File: src/rtl/dlx_pkg.sv
// Shared DLX definitions: multiply/divide op encodings, sequencer states and
// the divide-by-zero result pattern.
package dlx_pkg;

  typedef enum logic [1:0] {
    OP_MULT  = 2'b00,
    OP_MULTU = 2'b01,
    OP_DIV   = 2'b10,
    OP_DIVU  = 2'b11
  } op_e;

  typedef enum logic [2:0] {
    IDLE = 3'd0,
    PREP = 3'd1,
    ITER = 3'd2,
    FIX  = 3'd3,
    DONE = 3'd4
  } state_e;

  localparam logic [31:0] DIV0_RESULT = '1;

  function automatic logic op_is_div(input op_e op);
    return (op == OP_DIV) || (op == OP_DIVU);
  endfunction

  function automatic logic op_is_signed(input op_e op);
    return (op == OP_MULT) || (op == OP_DIV);
  endfunction

endpackage

File: src/rtl/muldiv_iter_core.sv
// One shift/add (multiply) or restoring shift/subtract (divide) step per
// step strobe on unsigned magnitudes; the sequencer handles signs.
module muldiv_iter_core #(
  parameter int unsigned WIDTH = 32
) (
  input  logic             clk,
  input  logic             reset,
  input  logic             load,
  input  logic             step,
  input  logic             is_div,
  input  logic [WIDTH-1:0] a_mag,
  input  logic [WIDTH-1:0] b_mag,
  output logic [WIDTH-1:0] res
);

  // acc: product accumulator or partial remainder.
  // opa: multiplicand (shifts left) or dividend shifting out / quotient shifting in.
  // opb: multiplier (shifts right) or fixed divisor.
  logic [WIDTH-1:0] acc_q, acc_d;
  logic [WIDTH-1:0] opa_q, opa_d;
  logic [WIDTH-1:0] opb_q, opb_d;
  logic [WIDTH:0]   rem_sh;
  logic [WIDTH+1:0] diff;

  always_comb begin
    acc_d  = acc_q;
    opa_d  = opa_q;
    opb_d  = opb_q;
    rem_sh = {acc_q, opa_q[WIDTH-1]};
    diff   = {1'b0, rem_sh} - {2'b00, opb_q};
    if (load) begin
      acc_d = '0;
      opa_d = a_mag;
      opb_d = b_mag;
    end else if (step) begin
      if (is_div) begin
        // Remainder stays below the divisor, so it always fits WIDTH bits.
        acc_d = diff[WIDTH+1] ? rem_sh[WIDTH-1:0] : diff[WIDTH-1:0];
        opa_d = {opa_q[WIDTH-2:0], ~diff[WIDTH+1]};
      end else begin
        if (opb_q[0]) acc_d = acc_q + opa_q;
        opa_d = opa_q << 1;
        opb_d = opb_q >> 1;
      end
    end
  end

  always_ff @(posedge clk) begin
    if (reset) begin
      acc_q <= '0;
      opa_q <= '0;
      opb_q <= '0;
    end else begin
      acc_q <= acc_d;
      opa_q <= opa_d;
      opb_q <= opb_d;
    end
  end

  assign res = is_div ? opa_q : acc_q;

endmodule

File: src/rtl/muldiv_seq.sv
// Iterative mult/multu/div/divu sequencer with start/busy/done handshake,
// cancel (pipeline flush) and divide-by-zero detection.
module muldiv_seq
  import dlx_pkg::*;
#(
  parameter int unsigned WIDTH = 32,
  parameter int unsigned CNT_W = 5
) (
  input  logic             clk,
  input  logic             reset,
  input  logic             start,
  input  logic [1:0]       op,
  input  logic [WIDTH-1:0] a,
  input  logic [WIDTH-1:0] b,
  input  logic             cancel,
  output logic             busy,
  output logic             done,
  output logic [WIDTH-1:0] result,
  output logic             div_by_zero
);

  state_e           state_q, state_d;
  logic [CNT_W-1:0] cnt_q, cnt_d;
  op_e              op_q, op_d;
  logic [WIDTH-1:0] a_q, a_d;
  logic [WIDTH-1:0] b_q, b_d;
  logic             neg_q, neg_d;
  logic [WIDTH-1:0] result_q, result_d;
  logic             dbz_q, dbz_d;
  logic             busy_q, busy_d;
  logic             done_q, done_d;

  logic             core_load, core_step, is_div, is_signed;
  logic [WIDTH-1:0] a_mag, b_mag, core_res;

  assign is_div    = op_is_div(op_q);
  assign is_signed = op_is_signed(op_q);
  assign a_mag     = (is_signed && a_q[WIDTH-1]) ? ('0 - a_q) : a_q;
  assign b_mag     = (is_signed && b_q[WIDTH-1]) ? ('0 - b_q) : b_q;

  muldiv_iter_core #(
    .WIDTH(WIDTH)
  ) u_core (
    .clk   (clk),
    .reset (reset),
    .load  (core_load),
    .step  (core_step),
    .is_div(is_div),
    .a_mag (a_mag),
    .b_mag (b_mag),
    .res   (core_res)
  );

  always_comb begin
    state_d   = state_q;
    cnt_d     = cnt_q;
    op_d      = op_q;
    a_d       = a_q;
    b_d       = b_q;
    neg_d     = neg_q;
    result_d  = result_q;
    dbz_d     = dbz_q;
    core_load = 1'b0;
    core_step = 1'b0;
    // Cancel squashes any in-flight op before it can touch result/div_by_zero.
    if (cancel && (state_q != IDLE)) begin
      state_d = IDLE;
    end else begin
      case (state_q)
        IDLE: begin
          if (start && !cancel) begin
            state_d = PREP;
            op_d    = op_e'(op);
            a_d     = a;
            b_d     = b;
            dbz_d   = 1'b0;
          end
        end
        PREP: begin
          core_load = 1'b1;
          neg_d     = is_signed & (a_q[WIDTH-1] ^ b_q[WIDTH-1]);
          if (is_div && (b_q == '0)) begin
            state_d  = DONE;
            result_d = '1;
            dbz_d    = 1'b1;
          end else begin
            state_d = ITER;
            cnt_d   = CNT_W'(WIDTH - 1);
          end
        end
        ITER: begin
          core_step = 1'b1;
          if (cnt_q == '0) state_d = FIX;
          else             cnt_d   = cnt_q - 1'b1;
        end
        FIX: begin
          result_d = neg_q ? ('0 - core_res) : core_res;
          state_d  = DONE;
        end
        DONE:    state_d = IDLE;
        default: state_d = IDLE;
      endcase
    end
    busy_d = (state_d != IDLE);
    done_d = (state_d == DONE);
  end

  always_ff @(posedge clk) begin
    if (reset) begin
      state_q  <= IDLE;
      cnt_q    <= '0;
      op_q     <= OP_MULT;
      a_q      <= '0;
      b_q      <= '0;
      neg_q    <= 1'b0;
      result_q <= '0;
      dbz_q    <= 1'b0;
      busy_q   <= 1'b0;
      done_q   <= 1'b0;
    end else begin
      state_q  <= state_d;
      cnt_q    <= cnt_d;
      op_q     <= op_d;
      a_q      <= a_d;
      b_q      <= b_d;
      neg_q    <= neg_d;
      result_q <= result_d;
      dbz_q    <= dbz_d;
      busy_q   <= busy_d;
      done_q   <= done_d;
    end
  end

  assign busy        = busy_q;
  assign done        = done_q;
  assign result      = result_q;
  assign div_by_zero = dbz_q;

endmodule

File: config.mk
export PLATFORM = ihp-sg13g2
export DESIGN_NAME = muldiv_seq
export DESIGN_NICKNAME = d
export VERILOG_FILES = /design/src/rtl/dlx_pkg.sv /design/src/rtl/muldiv_iter_core.sv /design/src/rtl/muldiv_seq.sv
export SDC_FILE = /design/constraint.sdc
export NUM_CORES = 1
export LEC_CHECK = 0
export BUFFER_PORTS_ARGS = -buffer_cell sg13g2_buf_1
export CORE_ASPECT_RATIO = 1.2
export CORE_MARGIN = 18
export CORE_UTILIZATION = 55
export CTS_BUF_LIST = sg13g2_buf_8
export DETAILED_ROUTE_END_ITERATION = 12
export GPL_ROUTABILITY_DRIVEN = 0
export GPL_TIMING_DRIVEN = 0
export HOLD_SLACK_MARGIN = 0.02
export PLACE_DENSITY = 0.71
export SYNTH_ARGS = -nofsm -noshare
export SYNTH_HDL_FRONTEND = slang
export SYNTH_HIERARCHICAL = 1
export SYNTH_SLANG_ARGS = --single-unit
export TNS_END_PERCENT = 50
File: constraint.sdc
create_clock -name clk -period 4.6 [get_ports clk]
set_input_delay 0.46 -clock clk [delete_from_list [all_inputs] [get_ports clk]]
set_output_delay 0.46 -clock clk [all_outputs]
set_load 0.02 [all_outputs]
==> Word level (Yosys, flattened, before mapping) <==
Cells that the tools add are included.
{ "word_totals": {"input_bits": 70, "reg_bits": 206, "elab_cells": 91, "output_inout_bits": 35} }
{ "classes": {"n_reduce_logical": 27, "bitwise": 4, "add_sub_neg": 6, "muxes": 30, "eq_ne": 11} }
{ "ops": {"columns": ["cell", "count"], "rows": [
  ["32-bit 2-to-1 mux", 13],
  ["1-bit by 32-bit subtractor with 32-bit output (first input constant)", 3],
  ["32-bit case mux with 2 select lines", 1],
  ["33-bit by 32-bit subtractor with 34-bit output", 1],
  ["32-bit adder", 1],
  ["32-bit zero test", 1],
  ["3-bit 2-to-1 mux", 4],
  ["3-bit case mux with 4 select lines", 1],
  ["5-bit 2-to-1 mux", 2],
  ["2-bit inequality test (second input constant)", 5],
  ["5-bit case mux with 2 select lines", 1],
  ["2-bit nonzero test", 5],
  ["4-bit AND reduction", 2],
  ["1-bit 2-to-1 mux", 7],
  ["3-bit by 2-bit equality test with 1-bit output (second input constant)", 2],
  ["2-bit AND reduction", 3],
  ["3-bit AND reduction", 2],
  ["3-bit nonzero test", 2],
  ["1-bit logical AND", 5],
  ["5-bit zero test", 1],
  ["5-bit by 1-bit subtractor with 5-bit output (second input constant)", 1],
  ["2-bit equality test (second input constant)", 2],
  ["3-bit by 1-bit equality test with 1-bit output (second input constant)", 1],
  ["3-bit equality test (second input constant)", 1],
  ["9 further kinds", 11]
]} }

==> Depth between registers and ports, before layout <==
Gate-level depths: netlist of the first run.
{ "depth": {"word_depth": 7, "ltp_mapped": 19, "ltp_nobuf": 12} }

==> Cells and area by module <==
The synthesis of the first run kept the hierarchy.
{ "modules_own_cells": {"columns": ["mod", "area_per_inst_um2", "cells_each", "n_inst", "seq_area_each_um2"], "rows": [
  ["muldiv_iter_core", 17217.7, 1443, 1, 4702.9],
  ["muldiv_seq", 12288.9, 840, 1, 5339.8]
]} }

==> Worst setup path before layout of the first run <==
No wires, ideal clock.
{ "synth_timing": {"path_kind": "flip-flop to flip-flop", "startpoint": "register op_q[1]", "endpoint": "register result_q[29], in the netlist result[29]", "setup_time_ns": 0.139, "n_path_buf": 4, "path_slack_ns": 2.449, "path_stages_with_launch": 11, "synth_period_minus_slack_ns": 2.151, "arrival_ns": 2.012, "required_time_ns": 4.461, "path_cell_list": "dfrbpq_1 buf_1 buf_1 buf_1 buf_1 mux2_1 nor4_2 nand4_1 nor2_1 mux2_1 nor4_1"} }
{ "synth_via": {"elab_chain_len": 6, "elab_cells_between_ends": 10, "cone_classes": "add/sub (1); eq/ne (3); mux (3); reduce/logical (3)"} }
{ "synth_lines": {"columns": ["item", "line", "text"], "rows": [
  ["start: declaration", "muldiv_seq.sv:24", "op_e op_q, op_d;"],
  ["start signal: assignment", "muldiv_seq.sv:123", "op_q <= op_d;"],
  ["2-bit equality test", "dlx_pkg.sv:23", "return (op == OP_DIV) || (op == OP_DIVU);"],
  ["1-bit logical OR *", "dlx_pkg.sv:23", null],
  ["32-bit 2-to-1 mux *", "muldiv_iter_core.sv:60", "assign res = is_div ? opa_q : acc_q;"],
  ["via core_res[6]", "muldiv_seq.sv:34", "logic [WIDTH-1:0] a_mag, b_mag, core_res;"],
  ["1-bit by 32-bit subtractor with 32-bit output *", "muldiv_seq.sv:97", "result_d = neg_q ? ('0 - core_res) : core_res;"],
  ["32-bit 2-to-1 mux *", "muldiv_seq.sv:97", null],
  ["32-bit case mux with 2 select lines *", "muldiv_seq.sv:69", "case (state_q)"],
  ["end signal: assignment", "muldiv_seq.sv:127", "result_q <= result_d;"],
  ["end: declaration", "muldiv_seq.sv:28", "logic [WIDTH-1:0] result_q, result_d;"]
]} }
The timed path passes the listed nets; every way through them passes the cells marked *.
A chain may end at the register's enable or synchronous reset.

==> Worst setup path in the final report of the first run <==
{ "layout_timing": {"startpoint": "register op_q[1]", "endpoint": "register result_q[22], in the netlist result[22]"} }
The elaborated chain is that of the path after synthesis.

==> flow_metrics.tcl, run 1 <==
set metrics [dict create \
    postCtsSetupBuffers 0 \
    dr.pass1.iters 6 \
    cts.repair.resized 0 \
    finalSetupTns_ns 0 \
    wl_metal4_um 7560 \
    fin_cells 2776 \
    multi_input_area_um2 17100 \
    worstMarginPinSlew_ns 0.460 \
    cp_data_arrival_time_ns 3.75 \
    antenna_found_initial 0 \
    cts_tree "done" \
    period_share_pct 78.5 \
    finClkSkew_ns 0.0149 \
    overflow 0 \
    drv_fanout 0 \
    cts_made_buffers 31 \
    initial_core_util_pct 56.0 \
    rsz0062_at_grt "false" \
    r2r_cells 16 \
    drc 0 \
    grt_pass1_vias 16610 \
    area_growth_syn_to_layout_pct 13.9 \
    status "finished, final reports clean" \
    wirelength_um 76500 \
    cts_hold_buf 0 \
    nets 2843 \
    grt_pass1_wl_um 115000 \
    max-vdd-ir-drop_uv 2370 \
    path_class "reg2reg" \
    dp.final_hpwl_um 63900 \
    antenna_cells 0 \
    htreeDepth 2 \
    numPlacedInstances 2740 \
    clock_sinks 205 \
    coreArea_um2 52700 \
    grt.total_usage_pct 13.8 \
    final_cell_mix "buf_1 (437), nand2_1 (320), a21oi_1 (304)" \
    antenna_left 0 \
    drive_gt1_share_pct 3.39 \
    synth_cell_types 41 \
    cp_max_fo 8 \
    cts_buffer_depth 3 \
    wl_metal3_um 32400 \
    maxClockFrequency_mhz 277 \
    setup_viol 0 \
    slew_headroom_pct 81.7 \
    yosysSeqAreaShare_pct 34.0 \
    wire_per_inst_um 27.5 \
    end_kind "flip-flop" \
    powerDensity_nw_per_um2 114 \
    whs_ns 0.300 \
    n_tap_cell 0 \
    clk_pin_slew_worst_paths_ns 0.03 \
    worstSetupStartpointType "flip-flop" \
    ys_ff_latch 205 \
    viasPerCell 6.29 \
    grt_max_degree 9 \
    io_buffer_count 104 \
    worstPathRequired_ns 4.74 \
    die_height_um 290 \
    drt-metal2-wl_um 36400 \
    hold_class "reg2reg" \
    ios 105 \
    filler_cell_count 2962 \
    dieArea_um2 71700 \
    final_common_cell "buf_1" \
    syn_inst 2283 \
    register_area_um2 10000 \
    vias 17466 \
    hold_viol 0 \
    period_minus_slack_ns 3.61 \
    clock_latency_ns 0.29 \
    root_buffer "buf_8" \
    postSynthAreaPerCell_um2 12.9 \
    syn-cell-area_um2 29500 \
    hold_path_depth 2 \
    rows 66 \
    yosys_warnings 4 \
    drv_cap 0 \
    fp.dieW_um 247 \
    drt-initial-drc-count 1639 \
    cellLeakagePower_uw 1.30 \
    drv_slew 0 \
]
-- final timing paths --
path | endpoint | startpoint | slack, ns
hold reg to reg | a_q[18]$_SDFFE_PP0P_ | a_q[18]$_SDFFE_PP0P_ | 0.30
hold / removal | a_q[18]$_SDFFE_PP0P_ | a_q[18]$_SDFFE_PP0P_ | 0.30
setup reg to reg | result[22]$_SDFFE_PP0P_ | op_q[1]$_SDFFE_PP0P_ | 0.99
setup / recovery | result[22]$_SDFFE_PP0P_ | op_q[1]$_SDFFE_PP0P_ | 0.99
-- final cells by class --
cell class	instances	area share, %
clock inverter	3	0.0486
sequential	205	29.9
multi-input combinational	1763	50.8
inverter	93	1.51
buffer	220	5.56
tie	205	4.43
timing repair buffer	254	5.48
clock buffer	33	2.32
-- per-layer routing --
metal / up-vias / GRT usage, % / share of wire [%]
Metal1: 8683 / - / -
Metal2: 7854 / 33.6 / 48
Metal3: 908 / 21.0 / 42
Metal4: 21 / 1.91 / 9.9
Metal5: - / 0 / 0.21
-- report_power, final --
| part | internal [uW] | total [uW] | switching [uW] |
|---|---|---|---|
| logic | 120 | 344 | 224 |
| clock network | 531 | 1010 | 475 |
| registers | 2450 | 2470 | 22.7 |
-- metrics by stage --
| step | power, uW | cell area [um2] | utilization [%] | worst slack (ns) |
|---|---|---|---|---|
| after floorplan | 2720 | 31000 | - | 2.45 |
| after global placement | 2810 | 31700 | 60.2 | 1.53 |
| after detailed placement | 2840 | 32800 | 62.3 | 1.09 |
| after CTS | 3820 | 33600 | 63.8 | 1.10 |
| after global routing | 3940 | 33600 | 63.8 | 0.750 |
| final | 3820 | 33600 | 63.8 | 0.987 |
-- registers in the layout (all words and copies together) (netlist names), 2 cells and up --
signal	flops
a_q	32
state_q	3
u_core/acc_q	32
u_core/opa_q	32
op_q	2
u_core/opb_q	32
b_q	32
result	32
cnt_q	5
-- Yosys cell counts (all sizes together) --
master / instances / area share [%]
or4: 6 / 0.30
dfrbpq: 205 / 34
nand2: 321 / 7.9
a22oi: 25 / 0.92
nand2b: 46 / 1.4
buf: 220 / 6.3
and3: 18 / 0.77
o21ai: 158 / 4.9
nand3: 52 / 1.6
nor4: 48 / 2.2
nor2: 238 / 5.9
a21o: 25 / 1.1
a221oi: 50 / 2.5
or2: 37 / 1.1
inv: 93 / 1.7
nand4: 28 / 1.0
xnor2: 91 / 4.5
tiehi: 2 / 0.049
a21oi: 306 / 9.4
mux2: 21 / 1.3
and4: 10 / 0.49
xor2: 80 / 3.9
nand3b: 15 / 0.65
and2: 26 / 0.81
nor2b: 55 / 1.7
nor3: 94 / 2.9
or3: 13 / 0.56
-- cell families after synthesis --
group | share of synthesized area [%]
other | 0.0492
and+or+nand+nor | 29.4
muxes | 1.29
buffers and inverters | 8.06
DFF | 34.0
AOI/OAI and AO/OA | 18.8
xor gates and xnor gates | 8.41
-- worst max-delay path: stages (launching register included) --
cell	delay (ns)
dfrbpq_1	0.22
buf_1	0.13
buf_1	0.17
buf_1	0.19
buf_1	0.27
buf_1	0.17
buf_1	0.29
buf_1	0.16
buf_1	0.20
o21ai_1	0.24
nor4_2	0.31
nand4_1	0.34
buf_4	0.16
buf_1	0.16
o21ai_1	0.20
xor2_1	0.12
a221oi_1	0.15
Power figures use the tool's default switching activity.
==> run 2: changes to the inputs <==
==> constraint.sdc (replaced) <==
create_clock -name clk -period 3.5 [get_ports clk]
set_input_delay 0.35 -clock clk [delete_from_list [all_inputs] [get_ports clk]]
set_output_delay 0.35 -clock clk [all_outputs]
set_load 0.02 [all_outputs]
==> run 2 against run 1 <==
  * Flip-flop and latch count did not move
  * Total power rose by 31%
  * Final cell count rose by 0.25%
  * Setup slack got worse by 0.75 ns
  * Highest routed layer unchanged
  * Critical endpoint unchanged
  * Count of clock-buffer cells in the layout did not move
  * Register-to-register slack got worse by 0.75 ns
  * Largest power group unchanged
==> flow_metrics.tcl, run 2 (same netlist as run 1, synthesis figures left out) <==
set metrics [dict create \
    maxClockFrequency_mhz 307 \
    fin_cells 2783 \
    drv_cap 0 \
    finClkSkew_ns 0.0135 \
    drt-metal2-wl_um 36600 \
    final_common_cell "buf_1" \
    slew_headroom_pct 81.3 \
    clk_pin_slew_worst_paths_ns 0.03 \
    hold_viol 0 \
    antenna_found_initial 0 \
    path_cells "buf_1 -> buf_1 -> buf_1 -> buf_1 -> buf_1 -> buf_2 -> buf_1 -> buf_1 -> o21ai_1 -> nor4_2 -> nand4_1 -> buf_4 -> buf_1 -> o21ai_1 -> xor2_1 -> a221oi_1" \
    post-place-ws_ns -0.0120 \
    fp.dieW_um 247 \
    worstMarginPinSlew_ns 0.469 \
    cp_max_fo 8 \
    hold_class "in2reg" \
    cts_buffer_depth 3 \
    initial_core_util_pct 56.0 \
    dp.final_hpwl_um 63900 \
    drv_fanout 0 \
    cp_data_arrival_time_ns 3.40 \
    totalPowerFinal_uw 5030 \
    io_buffer_count 104 \
    end_kind "flip-flop" \
    path_class "reg2reg" \
    n_tap_cell 0 \
    overflow 0 \
    startpoint "op_q[1]$_SDFFE_PP0P_" \
    antenna_cells 0 \
    viasPerCell 6.27 \
    htreeDepth 2 \
    wl_metal4_um 7350 \
    grt_pass1_wl_um 115000 \
    dr.pass1.iters 5 \
    clock_latency_ns 0.29 \
    ios 105 \
    filler_cell_count 2960 \
    period_share_pct 93.2 \
    whs_ns 0.232 \
    dieArea_um2 71700 \
    worstReg2RegStart "op_q[1]$_SDFFE_PP0P_" \
    status "finished, final reports clean" \
    setup_slack_ns 0.238 \
    grt.total_usage_pct 13.8 \
    final_cell_mix "buf_1 (441), nand2_1 (320), a21oi_1 (304)" \
    area_growth_syn_to_layout_pct 14.1 \
    wl_metal3_um 32500 \
    vias 17437 \
    rows 66 \
    worstSetupStartpointType "flip-flop" \
    antenna_left 0 \
    drc 0 \
    wirelength_um 76600 \
    max-vdd-ir-drop_uv 3110 \
    coreArea_um2 52700 \
    period_minus_slack_ns 3.26 \
    root_buffer "buf_8" \
    grt_pass1_vias 16620 \
    powerDensity_nw_per_um2 149 \
    die_height_um 290 \
    register_area_um2 10000 \
    numPlacedInstances 2740 \
    hold_path_startpoint "a[13]" \
    drive_gt1_share_pct 3.49 \
    setup_viol 0 \
    wire_per_inst_um 27.5 \
    slowest_stage "nor4_2" \
    finalSetupTns_ns 0 \
    multi_input_area_um2 17100 \
    drt-initial-drc-count 1575 \
    drv_slew 0 \
    grt_max_degree 9 \
    clock_sinks 205 \
    crit_top_cell "buf_1" \
    cts_tree "done" \
    worstPathRequired_ns 3.64 \
    cts_made_buffers 31 \
    cp_slowest_stage_delay_ns 0.27 \
    nets 2850 \
    cellLeakagePower_uw 1.30 \
]
[run 2: cell count changes in the layout (fill, tap and decap cells not counted)]
cell,before,now
buf_1,437,441
buf_2,18,20
buf_4,10,11
[run 2: where the power goes]
part	switching, uW	internal (uW)
clock network	625	697
logic	293	158
registers	30.2	3220
total	948	4080
[run 2: worst paths after layout]
check / end / slack [ns] / depth (start not counted)
max: result[22]$_SDFFE_PP0P_ / 0.24 / 16
min: a_q[13]$_SDFFE_PP0P_ / 0.23 / 3
max reg2reg: result[22]$_SDFFE_PP0P_ / 0.24 / 16
min reg2reg: a_q[18]$_SDFFE_PP0P_ / 0.30 / 2
[run 2: per-layer routing]
| layer | vias up | part of all wire (%) | global-route usage [%] |
|---|---|---|---|
| Metal5 | - | 0.21 | 0 |
| Metal3 | 884 | 42 | 21.0 |
| Metal2 | 7820 | 48 | 33.6 |
| Metal1 | 8707 | - | - |
| Metal4 | 26 | 9.6 | 1.91 |
[run 2: cell type report]
type                    instances  share of cell area [%]
multi-input cells            1763                    50.7
flip-flops and latches        205                    29.8
repair buffers                261                    5.66
plain buffers                 220                    5.55
tie cells                     205                    4.42
clock buffers                  33                    2.31
inverters                      93                    1.51
clock inverters                 3                  0.0485
[run 2: stage by stage]
step / util [%] / area (um2)
3_3_place_gp: 60.2 / 31700
6_report: 63.9 / 33700
4_1_cts: 63.8 / 33600
3_5_place_dp: 62.3 / 32800
5_1_grt: 63.9 / 33700
2_1_floorplan: - / 31000
[run 2: worst max-delay path: cells and delay by family (launching register included)]
family                    cells  cell delay, ns
AOI/OAI and AO/OA             3            0.59
xor gates and xnor gates      1            0.12
buffers and inverters        10            1.69
DFF                           1            0.22
and+or+nand+nor               2            0.48
[run 2: timing repair]
action / CTS / global route
setup buffers: 2 / 5
endpoints found under the setup margin: 1 / 14
pin swaps: 1 / 2
gates resized for setup: 0 / 2
hold buffers: 0 / 0
==> run 3: changes to the inputs <==
--- a/config.mk
+++ b/config.mk
@@ -7,13 +7,14 @@
 export LEC_CHECK = 0
 export BUFFER_PORTS_ARGS = -buffer_cell sg13g2_buf_1
 export CORE_ASPECT_RATIO = 1.2
-export CORE_MARGIN = 18
+export CORE_MARGIN = 17
 export CORE_UTILIZATION = 55
 export CTS_BUF_LIST = sg13g2_buf_8
 export DETAILED_ROUTE_END_ITERATION = 12
 export GPL_ROUTABILITY_DRIVEN = 0
 export GPL_TIMING_DRIVEN = 0
 export HOLD_SLACK_MARGIN = 0.02
+export MAX_ROUTING_LAYER = Metal4
 export PLACE_DENSITY = 0.71
 export SYNTH_ARGS = -nofsm -noshare
 export SYNTH_HDL_FRONTEND = slang
==> run 3 against run 2 <==
  * Total power about the same
  * Register-to-register slack worse by 0.03 ns
  * Count of clock-buffer cells in the layout unchanged
  * Global-route usage up 5.8 points
  * Setup slack worse by 0.034 ns
  * Worst hold slack better by 0.0013 ns
  * Sequential power about the same
  * Utilization up 0.056 points
  * Die area down 1.5%
  * Non-clock buffer count down 5
  * Largest cell class unchanged
  * Largest power group unchanged
  * Highest routed layer is now Metal4
==> flow_metrics.tcl, run 3 (same netlist as run 1, synthesis figures left out) <==
set metrics [dict create \
    status "finished, final reports clean" \
    final_cell_mix "buf_1 (437), nand2_1 (320), a21oi_1 (304)" \
    wirelength_um 76200 \
    vias 17426 \
    pwr-share-seq_pct 64.7 \
    grt_max_degree 11 \
    powerDensity_nw_per_um2 149 \
    period_minus_slack_ns 3.30 \
    fp.dieW_um 245 \
    totalPowerFinal_uw 5030 \
    final_common_cell "buf_1" \
    drive_gt1_share_pct 3.49 \
    dieArea_um2 70600 \
    nets 2845 \
    fin_cells 2777 \
    ios 105 \
    die_height_um 288 \
    finalSetupTns_ns 0 \
    r2r_end "result[22]$_SDFFE_PP0P_" \
    comb_power_share_pct 9.1 \
    n_tap_cell 0 \
    p_sw_uw 947 \
    power.internal_uw 4080 \
    hold_viol 0 \
    path_cells "buf_1 -> buf_1 -> buf_1 -> buf_2 -> buf_1 -> buf_1 -> buf_1 -> buf_1 -> mux2_1 -> nor4_2 -> nand4_1 -> buf_4 -> buf_1 -> o21ai_1 -> xor2_1 -> a221oi_1" \
    grt_pass1_vias 16778 \
    cp_data_arrival_time_ns 3.43 \
    worstSetupStartpointType "flip-flop" \
    antenna_cells 0 \
    startpoint "op_q[1]$_SDFFE_PP0P_" \
    p_sw_share_pct 18.9 \
    grt.total_usage_pct 19.5 \
    pwr-share-clk_pct 26.2 \
    cp_slowest_stage_delay_ns 0.28 \
    drt-metal2-wl_um 36100 \
    wl_metal3_um 32700 \
    drc 0 \
    cts_buffer_depth 3 \
    rows 66 \
    cp_max_fo 8 \
    worstMarginPinSlew_ns 0.594 \
    hold_path_depth 3 \
    r2r_cells 16 \
    drv_slew 0 \
    path_class "reg2reg" \
    overflow 0 \
    drv_cap 0 \
    rsz0062_at_grt "false" \
    viasPerCell 6.28 \
    fin_util_pct 64.0 \
    htreeDepth 2 \
    dr.pass1.iters 6 \
    worstReg2RegStart "op_q[1]$_SDFFE_PP0P_" \
    setup_viol 0 \
    area_growth_syn_to_layout_pct 14.0 \
    hold_class "in2reg" \
    drv_fanout 0 \
    initial_core_util_pct 56.1 \
    end_kind "flip-flop" \
    wl_metal4_um 7360 \
    cts_tree "done" \
    cts_made_buffers 31 \
    clk_pin_slew_worst_paths_ns 0.03 \
    slowest_stage "mux2_1" \
    maxClockFrequency_mhz 303 \
    coreArea_um2 52600 \
    dp.final_hpwl_um 63600 \
    root_buffer "buf_8" \
    clock_latency_ns 0.28 \
    antenna_found_initial 1 \
    r2r_slack_ns 0.20 \
    endpoint "result[22]$_SDFFE_PP0P_" \
    clock_sinks 205 \
    worstPathRequired_ns 3.64 \
    cts_hold_buf 0 \
    finClkSkew_ns 0.0105 \
    io_buffer_count 104 \
    numPlacedInstances 2739 \
    wire_per_inst_um 27.4 \
    cellLeakagePower_uw 1.29 \
    antenna_left 0 \
    drt-initial-drc-count 1630 \
    slew_headroom_pct 76.3 \
    crit_top_cell "buf_1" \
    max-vdd-ir-drop_uv 5050 \
    period_share_pct 94.2 \
    grt_pass1_wl_um 116000 \
]
[run 3: cell count changes in the layout (fill, tap and decap cells not counted)]
cell / delta
buf_1: -4
buf_4: -1
inv_1: -2
inv_2: +1
[run 3: power groups by stage]
| stage | Combinational [uW] | Clock, uW | Sequential [uW] |
|---|---|---|---|
| 2_1_floorplan | 295 | 0 | 3280 |
| 3_3_place_gp | 407 | 0 | 3280 |
| 3_5_place_dp | 444 | 0 | 3280 |
| 4_1_cts | 446 | 1320 | 3250 |
| 5_1_grt | 505 | 1410 | 3250 |
| 6_report | 456 | 1320 | 3250 |
[run 3: worst max-delay path, delay by kind of cell (launching register included)]
family | cells | cell delay (ns)
mux | 1 | 0.28
flops | 1 | 0.24
buf+inv | 10 | 1.78
xor+xnor | 1 | 0.14
simple gates | 2 | 0.39
compound gates | 2 | 0.33
[run 3: metal layers]
metal	vias up	share of wire (%)	GRT usage (%)
Metal1	8690	-	-
Metal2	7852	47	34.8
Metal3	884	43	21.4
Metal4	0	9.7	1.79
Metal5	-	0	-
[run 3: per-stage QoR]
step / hold slack [ns] / cell area (um2) / worst slack, ns
after floorplan: 0.278 / 31000 / 1.35
after global placement: 0.279 / 31700 / 0.420
after detailed placement: 0.288 / 32800 / -0.0391
after CTS: 0.203 / 33600 / 0.116
after global routing: 0.200 / 33600 / 0.00916
final: 0.234 / 33600 / 0.205
[run 3: worst min-delay path by stage]
stage	from	to	slack, ns
floorplan	a_q[18]$_SDFFE_PP0P_	a_q[18]$_SDFFE_PP0P_	0.28
global placement	result[0]$_SDFFE_PP0P_	result[0]$_SDFFE_PP0P_	0.28
detailed placement	div_by_zero$_SDFFE_PP0P_	div_by_zero$_SDFFE_PP0P_	0.29
CTS	b[7]	b_q[7]$_SDFFE_PP0P_	0.20
global route	b[3]	b_q[3]$_SDFFE_PP0P_	0.20
finish	a[23]	a_q[23]$_SDFFE_PP0P_	0.23
[run 3: cell type report]
class / instances / area (um2)
plain buffers: 220 / 1870
clock buffers: 33 / 778
repair buffers: 256 / 1860
fillers: 2976 / 18900
inverters: 93 / 508
flip-flops and latches: 205 / 10000
clock inverters: 2 / 12.7
multi-input cells: 1763 / 17100
tie cells: 205 / 1490
[run 3: timing repair]
item | in CTS | in global routing
setup buffers | 2 | 0
setup endpoints to repair | 2 | 13
gates resized for setup | 0 | 2
pin swaps | 1 | 0
hold endpoints to repair | 0 | 0
